**src/rtl/lcd_pkg.sv**
```systemverilog
// Shared constants and encodings for the HD44780 4-bit read and write drivers.
// Timing defaults assume a 20 ns system clock.
package lcd_pkg;

  localparam int T_AS_DEF     = 2;
  localparam int T_PW_DEF     = 12;
  localparam int T_EL_DEF     = 13;
  localparam int POLL_MAX_DEF = 5000;
  localparam int CNT_W_DEF    = 16;

  localparam logic RS_CMD  = 1'b0;
  localparam logic RS_DATA = 1'b1;

  typedef enum logic [2:0] {
    RD_IDLE  = 3'd0,
    RD_SETUP = 3'd1,
    RD_EH_HI = 3'd2,
    RD_EL_HI = 3'd3,
    RD_EH_LO = 3'd4,
    RD_EL_LO = 3'd5,
    RD_DONE  = 3'd6
  } rd_state_e;

  function automatic logic rd_bus_owned(rd_state_e s);
    return (s == RD_SETUP) || (s == RD_EH_HI) || (s == RD_EL_HI) ||
           (s == RD_EH_LO) || (s == RD_EL_LO);
  endfunction

endpackage

```
**src/rtl/lcd_timer.sv**
```systemverilog
// Loadable down-counter with a zero flag; one instance times every phase of
// an LCD bus cycle. Loading N-1 makes the owning state last N cycles.
module lcd_timer #(
  parameter int CNT_W = 16
) (
  input  logic             clk,
  input  logic             reset_n,
  input  logic             load,
  input  logic [CNT_W-1:0] load_val,
  output logic             zero
);

  logic [CNT_W-1:0] count;

  always_ff @(posedge clk or negedge reset_n) begin
    if (!reset_n) begin
      count <= '0;
    end else if (load) begin
      count <= load_val;
    end else if (count != '0) begin
      count <= count - CNT_W'(1);
    end
  end

  assign zero = (count == '0);

endmodule

```
**src/rtl/lcd_reader.sv**
```systemverilog
// HD44780 4-bit read engine: single BF/AC or data-RAM reads, or busy-flag
// polling with a bounded retry count. Releases DB7..DB4 while the LCD drives them.
module lcd_reader
  import lcd_pkg::*;
#(
  parameter int T_AS     = T_AS_DEF,
  parameter int T_PW     = T_PW_DEF,
  parameter int T_EL     = T_EL_DEF,
  parameter int POLL_MAX = POLL_MAX_DEF,
  parameter int CNT_W    = CNT_W_DEF
) (
  input  logic       clk,
  input  logic       reset_n,
  input  logic       start,
  input  logic       mode_poll,
  input  logic       regsel,
  output logic       ready,
  output logic       done,
  output logic [7:0] rd_data,
  output logic       timeout,
  input  logic [3:0] lcd_data_in,
  output logic       lcd_en,
  output logic       lcd_regsel,
  output logic       lcd_r1w0,
  output logic       lcd_data_oe
);

  if (T_AS < 1 || T_PW < 1 || T_EL < 1) begin : g_bad_timing
    $error("lcd_reader: T_AS, T_PW and T_EL must all be at least 1");
  end

  if (longint'(POLL_MAX) >= (longint'(1) << CNT_W) || POLL_MAX < 1) begin : g_bad_poll
    $error("lcd_reader: POLL_MAX must be in 1 .. 2**CNT_W-1");
  end

  if (longint'(T_AS) > (longint'(1) << CNT_W) ||
      longint'(T_PW) > (longint'(1) << CNT_W) ||
      longint'(T_EL) > (longint'(1) << CNT_W)) begin : g_bad_width
    $error("lcd_reader: timing parameters do not fit the CNT_W timer");
  end

  localparam logic [CNT_W-1:0] AS_LD    = CNT_W'(T_AS - 1);
  localparam logic [CNT_W-1:0] PW_LD    = CNT_W'(T_PW - 1);
  localparam logic [CNT_W-1:0] EL_LD    = CNT_W'(T_EL - 1);
  localparam logic [CNT_W-1:0] POLL_LIM = CNT_W'(POLL_MAX);

  rd_state_e        state;
  rd_state_e        next_state;
  logic             timer_load;
  logic [CNT_W-1:0] timer_val;
  logic             timer_zero;

  logic             alive;
  logic             rs_q;
  logic             poll_q;
  logic [3:0]       nib_hi;
  logic [3:0]       nib_lo;
  logic [CNT_W-1:0] poll_cnt;
  logic [CNT_W-1:0] poll_inc;
  logic             accept;
  logic             finish;

  assign poll_inc = poll_cnt + CNT_W'(1);
  assign accept   = (state == RD_IDLE) && (next_state == RD_SETUP);
  assign finish   = (state != RD_DONE) && (next_state == RD_DONE);

  lcd_timer #(
    .CNT_W (CNT_W)
  ) u_timer (
    .clk      (clk),
    .reset_n  (reset_n),
    .load     (timer_load),
    .load_val (timer_val),
    .zero     (timer_zero)
  );

  always_ff @(posedge clk or negedge reset_n) begin
    if (!reset_n) begin
      state <= RD_IDLE;
    end else begin
      state <= next_state;
    end
  end

  // Every timed state is entered with its duration minus one loaded into the timer.
  always_comb begin
    next_state = state;
    timer_load = 1'b0;
    timer_val  = '0;
    unique case (state)
      RD_IDLE: begin
        if (start && alive) begin
          next_state = RD_SETUP;
          timer_load = 1'b1;
          timer_val  = AS_LD;
        end
      end
      RD_SETUP: begin
        if (timer_zero) begin
          next_state = RD_EH_HI;
          timer_load = 1'b1;
          timer_val  = PW_LD;
        end
      end
      RD_EH_HI: begin
        if (timer_zero) begin
          next_state = RD_EL_HI;
          timer_load = 1'b1;
          timer_val  = EL_LD;
        end
      end
      RD_EL_HI: begin
        if (timer_zero) begin
          next_state = RD_EH_LO;
          timer_load = 1'b1;
          timer_val  = PW_LD;
        end
      end
      RD_EH_LO: begin
        if (timer_zero) begin
          next_state = RD_EL_LO;
          timer_load = 1'b1;
          timer_val  = EL_LD;
        end
      end
      RD_EL_LO: begin
        if (timer_zero) begin
          if (!poll_q || !nib_hi[3] || (poll_inc == POLL_LIM)) begin
            next_state = RD_DONE;
          end else begin
            next_state = RD_EH_HI;
            timer_load = 1'b1;
            timer_val  = PW_LD;
          end
        end
      end
      RD_DONE: next_state = RD_IDLE;
      default: next_state = RD_IDLE;
    endcase
  end

  always_comb begin
    ready       = 1'b0;
    done        = 1'b0;
    lcd_en      = 1'b0;
    lcd_regsel  = RS_CMD;
    lcd_r1w0    = 1'b0;
    lcd_data_oe = 1'b1;
    if (rd_bus_owned(state)) begin
      lcd_r1w0    = 1'b1;
      lcd_regsel  = rs_q;
      lcd_data_oe = 1'b0;
      lcd_en      = (state == RD_EH_HI) || (state == RD_EH_LO);
    end
    unique case (state)
      RD_IDLE: ready = alive;
      RD_DONE: done  = 1'b1;
      default: ;
    endcase
  end

  // A busy flag still set on the way into DONE can only mean the poll limit was hit.
  always_ff @(posedge clk or negedge reset_n) begin
    if (!reset_n) begin
      alive    <= 1'b0;
      rs_q     <= RS_CMD;
      poll_q   <= 1'b0;
      nib_hi   <= '0;
      nib_lo   <= '0;
      poll_cnt <= '0;
      rd_data  <= 8'h00;
      timeout  <= 1'b0;
    end else begin
      alive <= 1'b1;
      if (accept) begin
        rs_q     <= mode_poll ? RS_CMD : regsel;
        poll_q   <= mode_poll;
        poll_cnt <= '0;
      end
      if (state == RD_EH_HI && timer_zero) begin
        nib_hi <= lcd_data_in;
      end
      if (state == RD_EH_LO && timer_zero) begin
        nib_lo <= lcd_data_in;
      end
      if (state == RD_EL_LO && timer_zero && poll_q) begin
        poll_cnt <= poll_inc;
      end
      if (finish) begin
        rd_data <= {nib_hi, nib_lo};
        timeout <= poll_q & nib_hi[3];
      end
    end
  end

endmodule
```
**config.mk**
```make
export PLATFORM = asap7
export DESIGN_NAME = lcd_reader
export DESIGN_NICKNAME = d
export VERILOG_FILES = /design/src/rtl/lcd_pkg.sv /design/src/rtl/lcd_timer.sv /design/src/rtl/lcd_reader.sv
export SDC_FILE = /design/constraint.sdc
export NUM_CORES = 1
export LEC_CHECK = 0
export ABC_AREA = 1
export BUFFER_PORTS_ARGS = -buffer_cell BUFx2_ASAP7_75t_R
export CELL_PAD_IN_SITES_DETAIL_PLACEMENT = 1
export CELL_PAD_IN_SITES_GLOBAL_PLACEMENT = 1
export CORE_UTILIZATION = 25
export CORNER = BC
export CTS_BUF_LIST = BUFx4_ASAP7_75t_R
export CTS_CLUSTER_DIAMETER = 30
export DETAILED_ROUTE_END_ITERATION = 10
export MAX_ROUTING_LAYER = M5
export PLACE_DENSITY_LB_ADDON = 0.1
export SYNTH_ARGS = -nofsm -noshare
export SYNTH_HDL_FRONTEND = slang
export SYNTH_SLANG_ARGS = --single-unit
export TNS_END_PERCENT = 1
```
**constraint.sdc**
```tcl
# times in ps, capacitances in fF
create_clock -name clk -period 340 [get_ports clk]
set_clock_uncertainty 5 [all_clocks]
set_input_delay 68 -clock clk [delete_from_list [all_inputs] [get_ports clk]]
set_output_delay 68 -clock clk [all_outputs]
set_load 5 [all_outputs]
```
## After elaboration in Yosys (flattened, before gate mapping)

Cells that the tools add are included.

| word-level totals | value |
|---|---|
| bits in latches | 0 |
| word-level logic and storage cells | 77 |
| output and inout port bits | 15 |
| bits of input ports | 9 |
| memories | 0 |
| bits in writable memories | 0 |
| memory bits (read-only) | 0 |
| register bits after elaboration | 55 |

| operators by class | value |
|---|---|
| order comparisons | 0 |
| equality and inequality tests | 10 |
| bitwise gates (word level) | 1 |
| mux-type cells | 30 |
| $mul | 0 |
| add/subtract/negate cells | 2 |
| reduce and logical (&&, ||, !) cells | 24 |
| div/mod/pow operators | 0 |
| shift-type cells | 0 |

Operator list:

| kind | count |
|---|---|
| $mux 16 | 4 |
| $mux 3 | 7 |
| $pmux 3 s6 | 1 |
| $add 16x1->16 const B | 1 |
| $eq 16x13->1 const B | 1 |
| $logic_not 16->1 | 1 |
| $mux 4 | 4 |
| $pmux 4 s4 | 1 |
| $reduce_bool 16->1 | 1 |
| $sub 16x1->16 const B | 1 |
| $eq 3x3->1 const B | 4 |
| $mux 1 | 12 |
| $logic_and 1x1->1 | 7 |
| $logic_or 1x1->1 | 7 |
| $eq 3x1->1 const B | 2 |
| $eq 3x2->1 const B | 2 |
| $reduce_bool 2->1 | 2 |
| $reduce_or 2->1 | 2 |
| $reduce_or 4->1 | 1 |
| $logic_not 3->1 | 1 |
| $ne 3x3->1 const B | 1 |
| $pmux 1 s3 | 1 |
| $logic_not 1->1 | 2 |
| $and 1x1->1 | 1 |

## Longest topological paths before layout

Gate-level depths: netlist of run 1.

| logic depth | value |
|---|---|
| depth in word-level cells | 10 |
| mapped depth | 15 |
| gate-level depth less buffers | 14 |

## Hierarchy

A second synthesis of run 1 with hierarchy kept.

| second synthesis, totals | value |
|---|---|
| cells, all modules | 423 |
| area, all modules | 55.754 µm² |

Modules (own cells, without submodules):

| module | times used | area each (µm²) | seq. area each (µm²) | cells each |
|---|---|---|---|---|
| lcd_reader | 1 | 37.150 | 14.784 | 278 |
| lcd_timer | 1 | 18.604 | 6.065 | 145 |

## Worst setup path after synthesis of run 1

OpenSTA, ideal clock, no wires.

| path | value |
|---|---|
| path kind | register to register |
| start | register poll_cnt[1] |
| end | register rd_data[0] |
| path buffers | 0 |
| period minus slack after synthesis | 277.8 ps |
| cell stages (with the launch flop) | 15 |
| setup time | 15.1 ps |
| required time | 319.9 ps |
| arrival time | 257.7 ps |
| slack | 62.2 ps |
| cell sequence | DFFASRHQNx1 -> NOR2x2 -> NAND2x2 -> NOR2x2 -> NAND2x2 -> NOR2x2 -> INVx2 -> NAND2x1 -> NAND2x1 -> NOR2x1 -> AOI21x1 -> AOI21x1 -> OAI21x1 -> NAND2x1 -> NAND2x1 |

| on the way | value |
|---|---|
| longest elaborated chain between the ends | 8 |

RTL lines:

| element | line | RTL |
|---|---|---|
| start: declaration | lcd_reader.sv:58 | `logic [CNT_W-1:0] poll_cnt;` |
| start signal: assignment | lcd_reader.sv:187 | `poll_cnt <= poll_inc;` |
| $add 16x1->16 | lcd_reader.sv:63 | `assign poll_inc = poll_cnt + CNT_W'(1);` |
| $eq 16x13->1 | lcd_reader.sv:128 | `if (!poll_q \|\| !nib_hi[3] \|\| (poll_inc == POLL_LIM)) begin` |
| $logic_or 1x1->1 | lcd_reader.sv:128 |  |
| $mux 3 | lcd_reader.sv:128 |  |
| $mux 3 | lcd_reader.sv:127 | `if (timer_zero) begin` |
| $pmux 3 s6 | lcd_reader.sv:90 | `unique case (state)` |
| $eq 3x3->1 | lcd_reader.sv:65 | `assign finish = (state != RD_DONE) && (next_state == RD_DONE);` |
| $logic_and 1x1->1 | lcd_reader.sv:65 |  |
| end signal: assignment | lcd_reader.sv:190 | `rd_data <= {nib_hi, nib_lo};` |
| end: declaration | lcd_reader.sv:19 | `output logic [7:0] rd_data,` |

No other way between the ends.
A chain may end at the register's enable or synchronous reset.

## Final worst setup path of run 1

| path | value |
|---|---|
| start | register state[2] |
| end | output lcd_regsel |

| on the way | value |
|---|---|
| longest elaborated chain between the ends | 6 |
| elaborated cells on any way between the ends | 10 |
| those cells by class | 5 x eq/ne; 1 x mux; 4 x reduce/logical |

RTL lines:

| element | line | RTL |
|---|---|---|
| start: declaration | lcd_reader.sv:47 | `rd_state_e state;` |
| start signal: assignment | lcd_reader.sv:81 | `state <= next_state;` |
| $eq 3x1->1 / $eq 3x2->1 (equally long branches) | lcd_pkg.sv:25 | `return (s == RD_SETUP) \|\| (s == RD_EH_HI) \|\| (s == RD_EL_HI) \|\|` |
| $logic_or 1x1->1 (3 in series) | lcd_pkg.sv:25 |  |
| $logic_or 1x1->1 (*) | lcd_pkg.sv:26 | `(s == RD_EH_LO) \|\| (s == RD_EL_LO);` |
| $mux 1 (*) | lcd_reader.sv:149 | `if (rd_bus_owned(state)) begin` |
| end: declaration | lcd_reader.sv:23 | `output logic lcd_regsel,` |

Every way passes the cells marked *; elsewhere a longest branch is shown, timed or not.

==> Implementation_results.wiki, run 1 <==
{| class="wikitable"
! Metric !! Value
|-
| Status || finished clean
|-
| Clock sink count || 55
|-
| Critical Path Max Stage Delay || 58 ps
|-
| Share of the clock period used by the worst path || 93.5%
|-
| Final count of pins violating max slew || 0
|-
| Critical Path AT || 245 ps
|-
| IO Pins || 24
|-
| Chip Width || 16.3 um
|-
| GP Congestion || 0.589
|-
| Worst Hold Class || in2reg
|-
| Area share of the leading cell type in the synthesized netlist || 40.7%
|-
| Core area || 200 um2
|-
| Cell at the root of the clock tree || BUFx4
|-
| Floorplan row count || 52
|-
| Instance count after placement with tap cells included || 550
|-
| Initial DRT Pass Iterations || 4
|-
| Critical path launch point type || flip-flop
|-
| Grt peak-use layer || M2
|-
| Final antenna diode count || 0
|-
| Post-detailed-route wirelength per cell || 1.88 um
|-
| Count of endpoints failing hold in the final timing report || 0
|-
| Headroom to the max-slew limit || 38.8%
|-
| Routing usage on M4 || 1.19%
|-
| Synth warnings || 1
|-
| Layout filler cell count || 1,099
|-
| Post-synth ARST share || 100%
|-
| CTS clk-pin slew, worst paths || 23 ps
|-
| Critical path buffers and inverters || 2
|-
| Overflow after GRT || 0
|-
| Number of CTS-inserted buffers || 5
|-
| Synthesis-to-finish area growth || 14.8%
|-
| Critical path's slowest cell || DFFASRHQNx1
|-
| Max cap viols || 0
|-
| Routed vias/inst || 5.89
|-
| Cell type group with the largest total delay on the critical path || simple AND/OR/NAND/NOR gates
|-
| Flop and latch count out of synthesis || 55
|-
| PwrDens || 4980 nW/um2
|-
| Htree depth || 2
|-
| Smallest setup slack after layout || 22.0 ps
|-
| M2 track demand over resource || 11.8%
|-
| First-pass GRT wire length || 1690 um
|-
| Synthesized netlist cell count || 369
|-
| Hold buffer count at cts || 0
|-
| Vert. Die Dim || 16.3 um
|-
| Largest vdd supply drop || 2.29 mV
|-
| Wire length reported by the detailed router || 1050 um
|-
| Number of nets still failing antenna checks after routing || 0
|-
| Total power consumption of the routed design || 0.293 mW
|-
| Kind of capture point of the worst setup path || output port
|-
| Core Util, Final || 29.4%
|-
| Die Outline Area || 266 um2
|-
| Area leader, netlist || DFFASRHQNx1
|-
| Post-CTS Setup Bufs || 0
|-
| Number of gates given a new drive strength after cts || 0
|-
| Final standard cell area without fillers || 58.8 um2
|-
| Worst hold slack across all endpoints || 28.3 ps
|-
| Total Negative Setup Slacks || 0 ps
|-
| Final cell count without fillers || 558
|-
| WP data required || 267 ps
|-
| Total of buffers placed on input and output ports || 23
|-
| Via count of the first global-routing pass || 3,294
|-
| Share of synthesized area occupied by flip-flops and latches || 40.7%
|-
| Unrepaired setup endpoints after global routing || false
|-
| Starting density of the core || 25.6%
|-
| Fin nets || 462
|-
| Post-synthesis cell area || 51.2 um2
|-
| Critical path class || reg2out
|-
| Pin count of the biggest net entering global routing || 56
|-
| Via total after detailed routing || 3,289
|-
| Starting DRT DRC Count || 89
|-
| DRC violations left || 0
|-
| Max Freq || 3140 MHz
|-
| Cell-by-cell listing of the critical path || INVx1, AND3x1, AOI211x1, AND2x2, NOR2x1, BUFx2
|-
| Worst-skew pair later-pin latency || 46 ps
|-
| Main flop type after synthesis || DFFASRHQNx1
|-
| Maximum fanout along the worst path || 8
|-
| Average size of a mapped cell || 0.139 um2
|-
| Largest cells by area after synthesis || DFFASRHQNx1 (41%), NAND2x1 (8.5%), NOR2x1 (6.1%)
|-
| Number of library cell types mapped by synthesis || 34
|-
| Layout cell share with drive strength beyond 1 || 21.8%
|-
| Final number of setup-violating endpoints || 0
|-
| Post-placement worst setup slack || 30.7 ps
|-
| GR Util M3 || 10.3%
|-
| Total Routing Usage GR || 6.59%
|-
| Worst Tran Pin Value || 196 ps
|-
| Post-layout minimum cycle time || 318 ps
|-
| Number of buffers on the longest clock path || 2
|-
| CTS tree || done
|-
| HPWL after detailed placement || 783 um
|-
| Cell area after placement || 58.1 um2
|-
| Static leakage || 30.6 nW
|}
[synthesized netlist by cell type (2+ instances only)]
cell         instances
NOR3x1               4
INVx3                2
DFFASRHQNx1         55
OA21x2               5
NAND2x1             50
NOR2x1              36
AND2x2              17
NAND3x1              6
AND3x4               2
XOR2x2               6
AO21x1              14
AOI21x1             18
AND3x2               4
NOR2x2               7
OAI21x1             16
AND4x1               2
OAI22x1              2
NAND3x2              3
BUFx6f               2
AND2x4               2
BUFx2                3
AND3x1              20
INVx1               58
AO32x1              13
XNOR2x2              6
INVx2                3
NAND2x2              5
AOI22x1              2
[final timing paths]
path / startpoint / end / slack (ps) / depth (start not counted)
max: state[2]$_DFF_PN0_ / lcd_regsel / 22 / 6
min: regsel / rs_q$_DFFE_PN0P_ / 28 / 2
max reg2reg: poll_cnt[1]$_DFFE_PN0P_ / u_timer.count[1]$_DFFE_PN0P_ / 28 / 13
min reg2reg: poll_q$_DFFE_PN0P_ / poll_q$_DFFE_PN0P_ / 38 / 1
max in group asynchronous: reset_n / poll_cnt[12]$_DFFE_PN0P_ / 239 / 1
min in group asynchronous: reset_n / u_timer.count[10]$_DFFE_PN0P_ / 53 / 1
[flip-flops by register name, indices dropped and copies added, names as in the netlist]
register and flops:
state 3, timeout 1, nib_hi 4, nib_lo 4, poll_cnt 16, u_timer.count 16
rd_data 8, alive 1, poll_q 1, rs_q 1
[placed cells by master (no fill, tap or decap), drive strengths merged]
cell       count
TIEHI         56
NAND3          9
AOI211         1
AOI22          2
OAI22          2
AND4           2
AND2          19
NOR2          43
AO22           1
AO21          14
NOR3           5
XNOR2          6
AOI21         18
OA21           5
INV           66
DFFASRHQN     55
NAND2         55
XOR2           7
AND3          26
OAI21         16
AO32          13
BUF           33
[final cells by class]
type | count | area [um2] | area share (%)
repair buffers | 28 | 2.11 | 3.60
multi-input cells | 244 | 26.8 | 45.6
flip-flops and latches | 55 | 20.8 | 35.5
clock buffers | 5 | 0.510 | 0.868
clock inverters | 3 | 0.190 | 0.322
tie cells | 56 | 2.45 | 4.17
inverters | 63 | 2.86 | 4.86
well taps | 104 | 3.03 | 5.16
[power by group]
part	switching (mW)	internal, mW
clock network	0.0826	0.0394
registers	0.000691	0.153
logic	0.0143	0.00331
total	0.0976	0.195
[cell families (layout without fill, tap and decap cells)]
kind of cell	Yosys count	after routing	share of synthesized area, %
and+or+nand+nor	159	159	32.4
AOI/OAI and AO/OA	72	72	15.8
buffers and inverters	69	99	6.92
DFF	55	55	40.7
xor gates and xnor gates	13	13	4.10
other	1	56	0.0854
[metal layers]
layer  vias up  wire [um]
M2        1891        467
M1        1290          -
M4          28         36
M3          80        515
M7           -          0
M6           0          0
M5           0         28
Note: power is estimated with default switching activity, not from simulation.
==> run 2: changes to the inputs <==
--- a/config.mk
+++ b/config.mk
@@ -5,17 +5,16 @@
 export SDC_FILE = /design/constraint.sdc
 export NUM_CORES = 1
 export LEC_CHECK = 0
-export ABC_AREA = 1
 export BUFFER_PORTS_ARGS = -buffer_cell BUFx2_ASAP7_75t_R
 export CELL_PAD_IN_SITES_DETAIL_PLACEMENT = 1
 export CELL_PAD_IN_SITES_GLOBAL_PLACEMENT = 1
 export CORE_UTILIZATION = 25
 export CORNER = BC
-export CTS_BUF_LIST = BUFx4_ASAP7_75t_R
+export CTS_BUF_LIST = BUFx8_ASAP7_75t_R
 export CTS_CLUSTER_DIAMETER = 30
 export DETAILED_ROUTE_END_ITERATION = 10
 export MAX_ROUTING_LAYER = M5
-export PLACE_DENSITY_LB_ADDON = 0.1
+export PLACE_DENSITY = 0.58
 export SYNTH_ARGS = -nofsm -noshare
 export SYNTH_HDL_FRONTEND = slang
 export SYNTH_SLANG_ARGS = --single-unit
==> run 2 against run 1 <==
Net effect:
- area after synthesis fell by 7.8%
- clock power rose by 42%
- global-route usage shrank 0.51 points
- worst setup slack gained 13 ps
- combinational power rose to 19 times the previous value
- cell area decreased by 7.8%
- hold slack gained 5.8 ps
- critical path depth unchanged
- utilization shrank 0.094 points
- non-clock buffer count is 4 lower
- sequential power up 120%
- fmax rose by 4.2%
- critical path type is now reg2reg
- largest cell class unchanged
==> Implementation_results.wiki, run 2 <==
{| class="wikitable"
! Metric !! Value
|-
| Number of buffers on the longest clock path || 2
|-
| Flop and latch count out of synthesis || 55
|-
| Overflow after GRT || 0
|-
| Unrepaired setup endpoints after global routing || false
|-
| Count leader, synth || DFFASRHQNx1
|-
| Worst-skew pair later-pin latency || 40 ps
|-
| Largest registers in the final layout || poll_cnt (16), u_timer.count (16), rd_data (8)
|-
| Via total after detailed routing || 3,064
|-
| Setup slack of the worst register-to-register path || 35 ps
|-
| Post-detailed-route wirelength per cell || 1.84 um
|-
| Critical path class || reg2reg
|-
| Via count of the first global-routing pass || 3,006
|-
| Number of gates given a new drive strength after cts || 0
|-
| Start point of the worst hold path || rs_q$_DFFE_PN0P_
|-
| Average size of a mapped cell || 0.146 um2
|-
| Final number of setup-violating endpoints || 0
|-
| Starting DRT DRC Count || 36
|-
| Number of stages on the worst hold path || 1
|-
| Post-synth ARST share || 100%
|-
| Cell-by-cell listing of the critical path || OR4x1, OR4x2, OR4x1, AO21x1, AOI21x1, OA21x2
|-
| Cell at the root of the clock tree || BUFx8
|-
| Main flop type after synthesis || DFFASRHQNx1
|-
| Hold buffer count at cts || 0
|-
| Clock sink count || 55
|-
| Largest cells by area after synthesis || DFFASRHQNx1 (44%), OA21x2 (6.5%), AND3x1 (4.4%)
|-
| R2R Path Start || poll_cnt[0]$_DFFE_PN0P_
|-
| Area share of the leading cell type in the synthesized netlist || 44.1%
|-
| Most used cells in the layout excluding fill and tap cells || TIEHIx1 (56), DFFASRHQNx1 (55), INVx1 (30), OA21x2 (30), AND3x1 (24)
|-
| Synthesis-to-finish area growth || 14.8%
|-
| Area leader, netlist || DFFASRHQNx1
|-
| GP Congestion || 0.569
|-
| Core area || 185 um2
|-
| Final cell count without fillers || 491
|-
| Top cell types by occurrence after synthesis || DFFASRHQNx1 (55), INVx1 (30), OA21x2 (30)
|-
| Worst setup path start || poll_cnt[0]$_DFFE_PN0P_
|-
| Maximum fanout along the worst path || 9
|-
| Instance count after placement with tap cells included || 483
|-
| Total of buffers placed on input and output ports || 23
|-
| Wire length reported by the detailed router || 903 um
|-
| Max cap viols || 0
|-
| Total Routing Usage GR || 6.08%
|-
| HPWL after detailed placement || 643 um
|-
| Fin nets || 399
|-
| Worst-case hold path end point || rs_q$_DFFE_PN0P_
|-
| Number of nets still failing antenna checks after routing || 0
|-
| FF-to-FF End || rd_data[6]$_DFFE_PN0P_
|-
| Pin count of the biggest net entering global routing || 56
|-
| Vert. Die Dim || 15.7 um
|-
| Final antenna diode count || 0
|-
| Routed vias/inst || 6.24
|-
| IO Pins || 24
|-
| Headroom to the max-slew limit || 40.1%
|-
| Post-CTS Setup Bufs || 0
|-
| Htree depth || 2
|-
| Most frequent standard cell in the layout excluding fill and tap cells || TIEHIx1
|-
| Critical Path Max Stage Delay || 61 ps
|-
| Floorplan row count || 50
|-
| Depth of the most critical reg-to-reg path || 6
|-
| Share of synthesized area occupied by flip-flops and latches || 44.1%
|-
| Number of CTS-inserted buffers || 5
|-
| Total Negative Setup Slacks || 0 ps
|-
| Critical path's slowest cell || DFFASRHQNx1
|-
| Total power consumption of the routed design || 0.845 mW
|-
| Cell seen most often among critical-path stages || OR4x1
|-
| Chip Width || 15.7 um
|-
| Status || finished clean
|-
| Critical path launch point type || flip-flop
|-
| Initial DRT Pass Iterations || 3
|-
| Number of library cell types mapped by synthesis || 33
|-
| Static leakage || 26.4 nW
|-
| Final count of pins violating max slew || 0
|-
| Worst Tran Pin Value || 192 ps
|-
| First-pass GRT wire length || 1480 um
|-
| Kind of capture point of the worst setup path || flip-flop
|-
| CTS tree || done
|-
| Layout cell share with drive strength beyond 1 || 28.9%
|-
| Share of the clock period used by the worst path || 89.7%
|-
| Count of endpoints failing hold in the final timing report || 0
|-
| PwrDens || 15,600 nW/um2
|-
| Post-synthesis cell area || 47.2 um2
|-
| Largest vdd supply drop || 3.32 mV
|-
| Core Util, Final || 29.3%
|-
| WP data required || 362 ps
|-
| CTS clk-pin slew, worst paths || 16 ps
|-
| Starting density of the core || 25.5%
|-
| Die Outline Area || 248 um2
|-
| Synth warnings || 1
|-
| Max Freq || 3280 MHz
|-
| Synthesized netlist cell count || 324
|-
| Worst Hold Class || reg2reg
|-
| Post-layout minimum cycle time || 305 ps
|-
| Critical Path AT || 327 ps
|-
| DRC violations left || 0
|}
==> run 2: power by group <==
| part | internal [mW] | switching (mW) |
|---|---|---|
| clock network | 0.0761 | 0.0973 |
| registers | 0.266 | 0.0772 |
| logic | 0.175 | 0.154 |
==> run 2: cell families (layout without fill, tap and decap cells) <==
| group | after synthesis | in the layout | share of synthesized area (%) |
|---|---|---|---|
| AO/OA/AOI/OAI | 90 | 90 | 22.2 |
| buffers and inverters | 50 | 62 | 6.48 |
| other | 1 | 56 | 0.0926 |
| XOR/XNOR | 10 | 10 | 3.40 |
| flip-flops | 55 | 55 | 44.1 |
| AND/OR/NAND/NOR | 118 | 118 | 23.7 |
==> run 2: how the worst max path moves through the flow <==
stage | end | slack, ps | cells after the start
6_report | rd_data[6]$_DFFE_PN0P_ | 35 | 6
5_1_grt | rd_data[7]$_DFFE_PN0P_ | 27 | 6
4_1_cts | rd_data[6]$_DFFE_PN0P_ | 34 | 6
3_5_place_dp | rd_data[6]$_DFFE_PN0P_ | 37 | 6
3_3_place_gp | rd_data[0]$_DFFE_PN0P_ | 44 | 6
2_1_floorplan | rd_data[0]$_DFFE_PN0P_ | 73 | 9
==> run 2: layout make-up <==
| type | instances | area [um2] |
|---|---|---|
| tap | 100 | 2.92 |
| multi-input combinational | 218 | 23.3 |
| clock buffer | 5 | 0.875 |
| inverter | 30 | 1.31 |
| sequential | 55 | 20.8 |
| tie | 56 | 2.45 |
| clock inverter | 3 | 0.773 |
| fill | 982 | 131 |
| timing repair buffer | 24 | 1.76 |
==> run 2: metrics by stage <==
stage	instance area [um2]	hold WS, ps	worst slack [ps]
2_1_floorplan	49.6	33.1	73.4
3_5_place_dp	52.6	34.4	36.6
4_1_cts	54.2	34.6	34.3
3_3_place_gp	52.6	34.3	43.7
6_report	54.2	34.1	34.9
5_1_grt	54.2	34.2	27.2
==> run 2: worst max-delay path: cells and delay by family (launching register included) <==
kind            cells  cell delay (ps)
compound gates      3               93
flops               1               61
simple gates        3              130
==> run 2: routing by layer <==
layer / wire length, um / GRT usage (%)
M2: 416 / 11.3
M4: 34 / 1.10
M3: 425 / 8.89
M7: 0 / -
M5: 26 / 1.56
M6: 0 / -
==> run 3: changes to the inputs <==
--- a/config.mk
+++ b/config.mk
@@ -8,14 +8,17 @@
 export BUFFER_PORTS_ARGS = -buffer_cell BUFx2_ASAP7_75t_R
 export CELL_PAD_IN_SITES_DETAIL_PLACEMENT = 1
 export CELL_PAD_IN_SITES_GLOBAL_PLACEMENT = 1
+export CORE_MARGIN = 2.5
 export CORE_UTILIZATION = 25
 export CORNER = BC
 export CTS_BUF_LIST = BUFx8_ASAP7_75t_R
 export CTS_CLUSTER_DIAMETER = 30
 export DETAILED_ROUTE_END_ITERATION = 10
 export MAX_ROUTING_LAYER = M5
-export PLACE_DENSITY = 0.58
+export PLACE_DENSITY = 0.54
 export SYNTH_ARGS = -nofsm -noshare
 export SYNTH_HDL_FRONTEND = slang
+export SYNTH_HIERARCHICAL = 1
+export SYNTH_MINIMUM_KEEP_SIZE = 0
 export SYNTH_SLANG_ARGS = --single-unit
 export TNS_END_PERCENT = 1
==> run 3 against run 2 <==
Net effect:
- first-iteration DRC count increased by 64%
- register-to-register slack worse by 23 ps
- count of clock-buffer cells in the layout stayed put
- sequential cell count did not move
- sequential power fell by 14%
- worst setup slack got worse by 23 ps
- power decreased by 15%
- fmax decreased by 7.1%
==> Implementation_results.wiki, run 3 <==
{| class="wikitable"
! Metric !! Value
|-
| Status || finished clean
|-
| Vert. Die Dim || 18.4 um
|-
| Starting DRT DRC Count || 59
|-
| Wire length reported by the detailed router || 923 um
|-
| Final number of setup-violating endpoints || 0
|-
| Final standard cell area without fillers || 54.4 um2
|-
| Largest cells by area after synthesis || DFFASRHQNx1 (46%), AO21x1 (4.5%), XNOR2x2 (4.3%)
|-
| Critical path launch point type || flip-flop
|-
| Worst Tran Pin Value || 184 ps
|-
| Count of endpoints failing hold in the final timing report || 0
|-
| Combinational fraction of design power || 34.7%
|-
| Final cell count without fillers || 493
|-
| Kind of capture point of the worst setup path || flip-flop
|-
| Final antenna diode count || 0
|-
| Synthesized netlist cell count || 295
|-
| Area share of the leading cell type in the synthesized netlist || 46.4%
|-
| Post-detailed-route wirelength per cell || 1.87 um
|-
| Via count of the first global-routing pass || 2,919
|-
| Die Outline Area || 339 um2
|-
| Overflow after GRT || 0
|-
| Layout filler cell count || 942
|-
| Layout cell share with drive strength beyond 1 || 33.0%
|-
| Fin nets || 405
|-
| Number of buffers on the longest clock path || 2
|-
| Share of synthesized area occupied by flip-flops and latches || 46.4%
|-
| Chip Width || 18.4 um
|-
| Synthesis-to-finish area growth || 21.1%
|-
| Via total after detailed routing || 2,996
|-
| Worst Hold Class || reg2reg
|-
| WP data required || 360 ps
|-
| Largest registers in the final layout || poll_cnt (16), u_timer/count (16), rd_data (8)
|-
| Maximum fanout along the worst path || 14
|-
| Hold buffer count at cts || 0
|-
| Post-synth ARST share || 100%
|-
| Pin count of the biggest net entering global routing || 49
|-
| CTS tree || done
|-
| IO Pins || 24
|-
| Number of nets still failing antenna checks after routing || 0
|-
| Routed vias/inst || 6.08
|-
| Core area || 173 um2
|-
| First-pass GRT wire length || 1490 um
|-
| Htree depth || 2
|-
| Cell at the root of the clock tree || BUFx8
|-
| Clock sink count || 55
|-
| Main flop type after synthesis || DFFASRHQNx1
|-
| Largest vdd supply drop || 2.99 mV
|-
| Max Freq || 3050 MHz
|-
| DRC violations left || 0
|-
| PwrDens || 13,300 nW/um2
|-
| Cell area after placement || 52.5 um2
|-
| Static leakage || 27.8 nW
|-
| Max cap viols || 0
|-
| Worst hold slack across all endpoints || 32.1 ps
|-
| GP Congestion || 0.548
|-
| Flop and latch count out of synthesis || 55
|-
| Total Routing Usage GR || 4.40%
|-
| Share of the clock period used by the worst path || 96.6%
|-
| Cell-internal power || 0.457 mW
|-
| Switching Power || 0.264 mW
|-
| Top cell types by occurrence after synthesis || DFFASRHQNx1 (55), INVx1 (27), AO21x1 (23)
|-
| Worst-skew pair later-pin latency || 42 ps
|-
| Total Negative Setup Slacks || 0 ps
|-
| Total of buffers placed on input and output ports || 23
|-
| Number of CTS-inserted buffers || 5
|-
| Critical Path AT || 348 ps
|-
| Most used cells in the layout excluding fill and tap cells || TIEHIx1 (56), DFFASRHQNx1 (55), INVx1 (27)
|-
| Count leader, synth || DFFASRHQNx1
|-
| Sw Ratio || 36.6%
|-
| Initial DRT Pass Iterations || 2
|-
| Most frequent standard cell in the layout excluding fill and tap cells || TIEHIx1
|-
| Number of library cell types mapped by synthesis || 38
|-
| Post-layout minimum cycle time || 328 ps
|-
| Instance count after placement with tap cells included || 482
|-
| Unrepaired setup endpoints after global routing || false
|-
| Area leader, netlist || DFFASRHQNx1
|-
| Part of the total power dissipated in sequential elements || 41.0%
|-
| Synth warnings || 33
|-
| HPWL after detailed placement || 683 um
|-
| Critical path class || reg2reg
|-
| CTS clk-pin slew, worst paths || 20 ps
|-
| Starting density of the core || 26.0%
|-
| Average size of a mapped cell || 0.152 um2
|-
| Floorplan row count || 48
|-
| Power share of the clock group || 24.2%
|-
| Final count of pins violating max slew || 0
|-
| Post-synthesis cell area || 44.9 um2
|-
| Headroom to the max-slew limit || 42.4%
|}
-- run 3: cell count changes after synthesis, sizes merged, moves of 5 or more --
cell / change
AO22: +12
OAI21: -5
AND3: -11
BUF: -8
OR4: -7
OA21: -13
NAND2: -10
AO211: -7
-- run 3: worst paths after layout --
kind / slack (ps) / startpoint / endpoint / cells after the start
setup / recovery: 12 / poll_cnt[2]$_DFFE_PN0P_ / u_timer/count[14]$_DFFE_PN0P_ / 10
hold / removal: 32 / nib_lo[3]$_DFFE_PN0P_ / rd_data[3]$_DFFE_PN0P_ / 1
setup reg to reg: 12 / poll_cnt[2]$_DFFE_PN0P_ / u_timer/count[14]$_DFFE_PN0P_ / 10
hold reg to reg: 32 / nib_lo[3]$_DFFE_PN0P_ / rd_data[3]$_DFFE_PN0P_ / 1
max in group asynchronous: 218 / reset_n / poll_cnt[0]$_DFFE_PN0P_ / 2
min in group asynchronous: 49 / reset_n / poll_cnt[4]$_DFFE_PN0P_ / 1
-- run 3: kinds of logic (layout without fill, tap and decap cells) --
kind of cell           Yosys count  count (layout)  share of synthesized area (%)
other                            3              68                          0.292
buffers and inverters           39              76                           4.90
flip-flops                      55              55                           46.4
XOR/XNOR                        16              16                           5.71
AND/OR/NAND/NOR                 95              95                           20.5
AO/OA/AOI/OAI                   87              87                           22.1
-- run 3: metrics by stage --
| step | power (mW) | setup slack [ps] | utilization (%) |
|---|---|---|---|
| 2_1_floorplan | 0.514 | 1.89 | - |
| 3_3_place_gp | 0.552 | 15.6 | 30.4 |
| 3_5_place_dp | 0.553 | 12.3 | 30.4 |
| 4_1_cts | 0.729 | 7.83 | 31.3 |
| 5_1_grt | 0.751 | 0.420 | 31.5 |
| 6_report | 0.721 | 11.7 | 31.5 |
-- run 3: power by group through the flow --
| stage | logic [mW] | clock network [mW] | registers [mW] |
|---|---|---|---|
| 2_1_floorplan | 0.222 | 0 | 0.292 |
| 3_3_place_gp | 0.251 | 0 | 0.301 |
| 3_5_place_dp | 0.251 | 0 | 0.302 |
| 4_1_cts | 0.253 | 0.179 | 0.297 |
| 5_1_grt | 0.265 | 0.186 | 0.301 |
| 6_report | 0.251 | 0.175 | 0.296 |
-- run 3: metal layers --
metal  routed length, um  up-vias  GRT usage [%]
M4                    51       16           1.26
M7                     0        -              -
M5                    19        0           1.05
M6                     0        0              -
M1                     -     1162              -
M3                   428       69           6.31
M2                   425     1749           7.88
-- run 3: critical path, cell delays in order, from the launching register on --
cell and delay, ps:
DFFASRHQNx1 50, OR5x1 41, OR3x2 28, OR3x1 27, XOR2x2 23, OA31x2 18, AO21x2 20, AO221x2 34
BUFx3 25, AO32x1 29, NOR3x1 10
-- run 3: area by class of cell --
type	count	area, um2	area share, %
clock buffers	5	0.875	1.61
inverters	27	1.18	2.17
repair buffers	41	3.25	5.98
multi-input cells	198	21.7	40.0
tie cells	68	2.97	5.47
flip-flops and latches	55	20.8	38.3
well taps	96	2.80	5.14
clock inverters	3	0.744	1.37
-- run 3: what timing repair did --
action | CTS | global route
setup buffers | 0 | 3
setup endpoints to repair | 0 | 1
gates resized for setup | 0 | 0
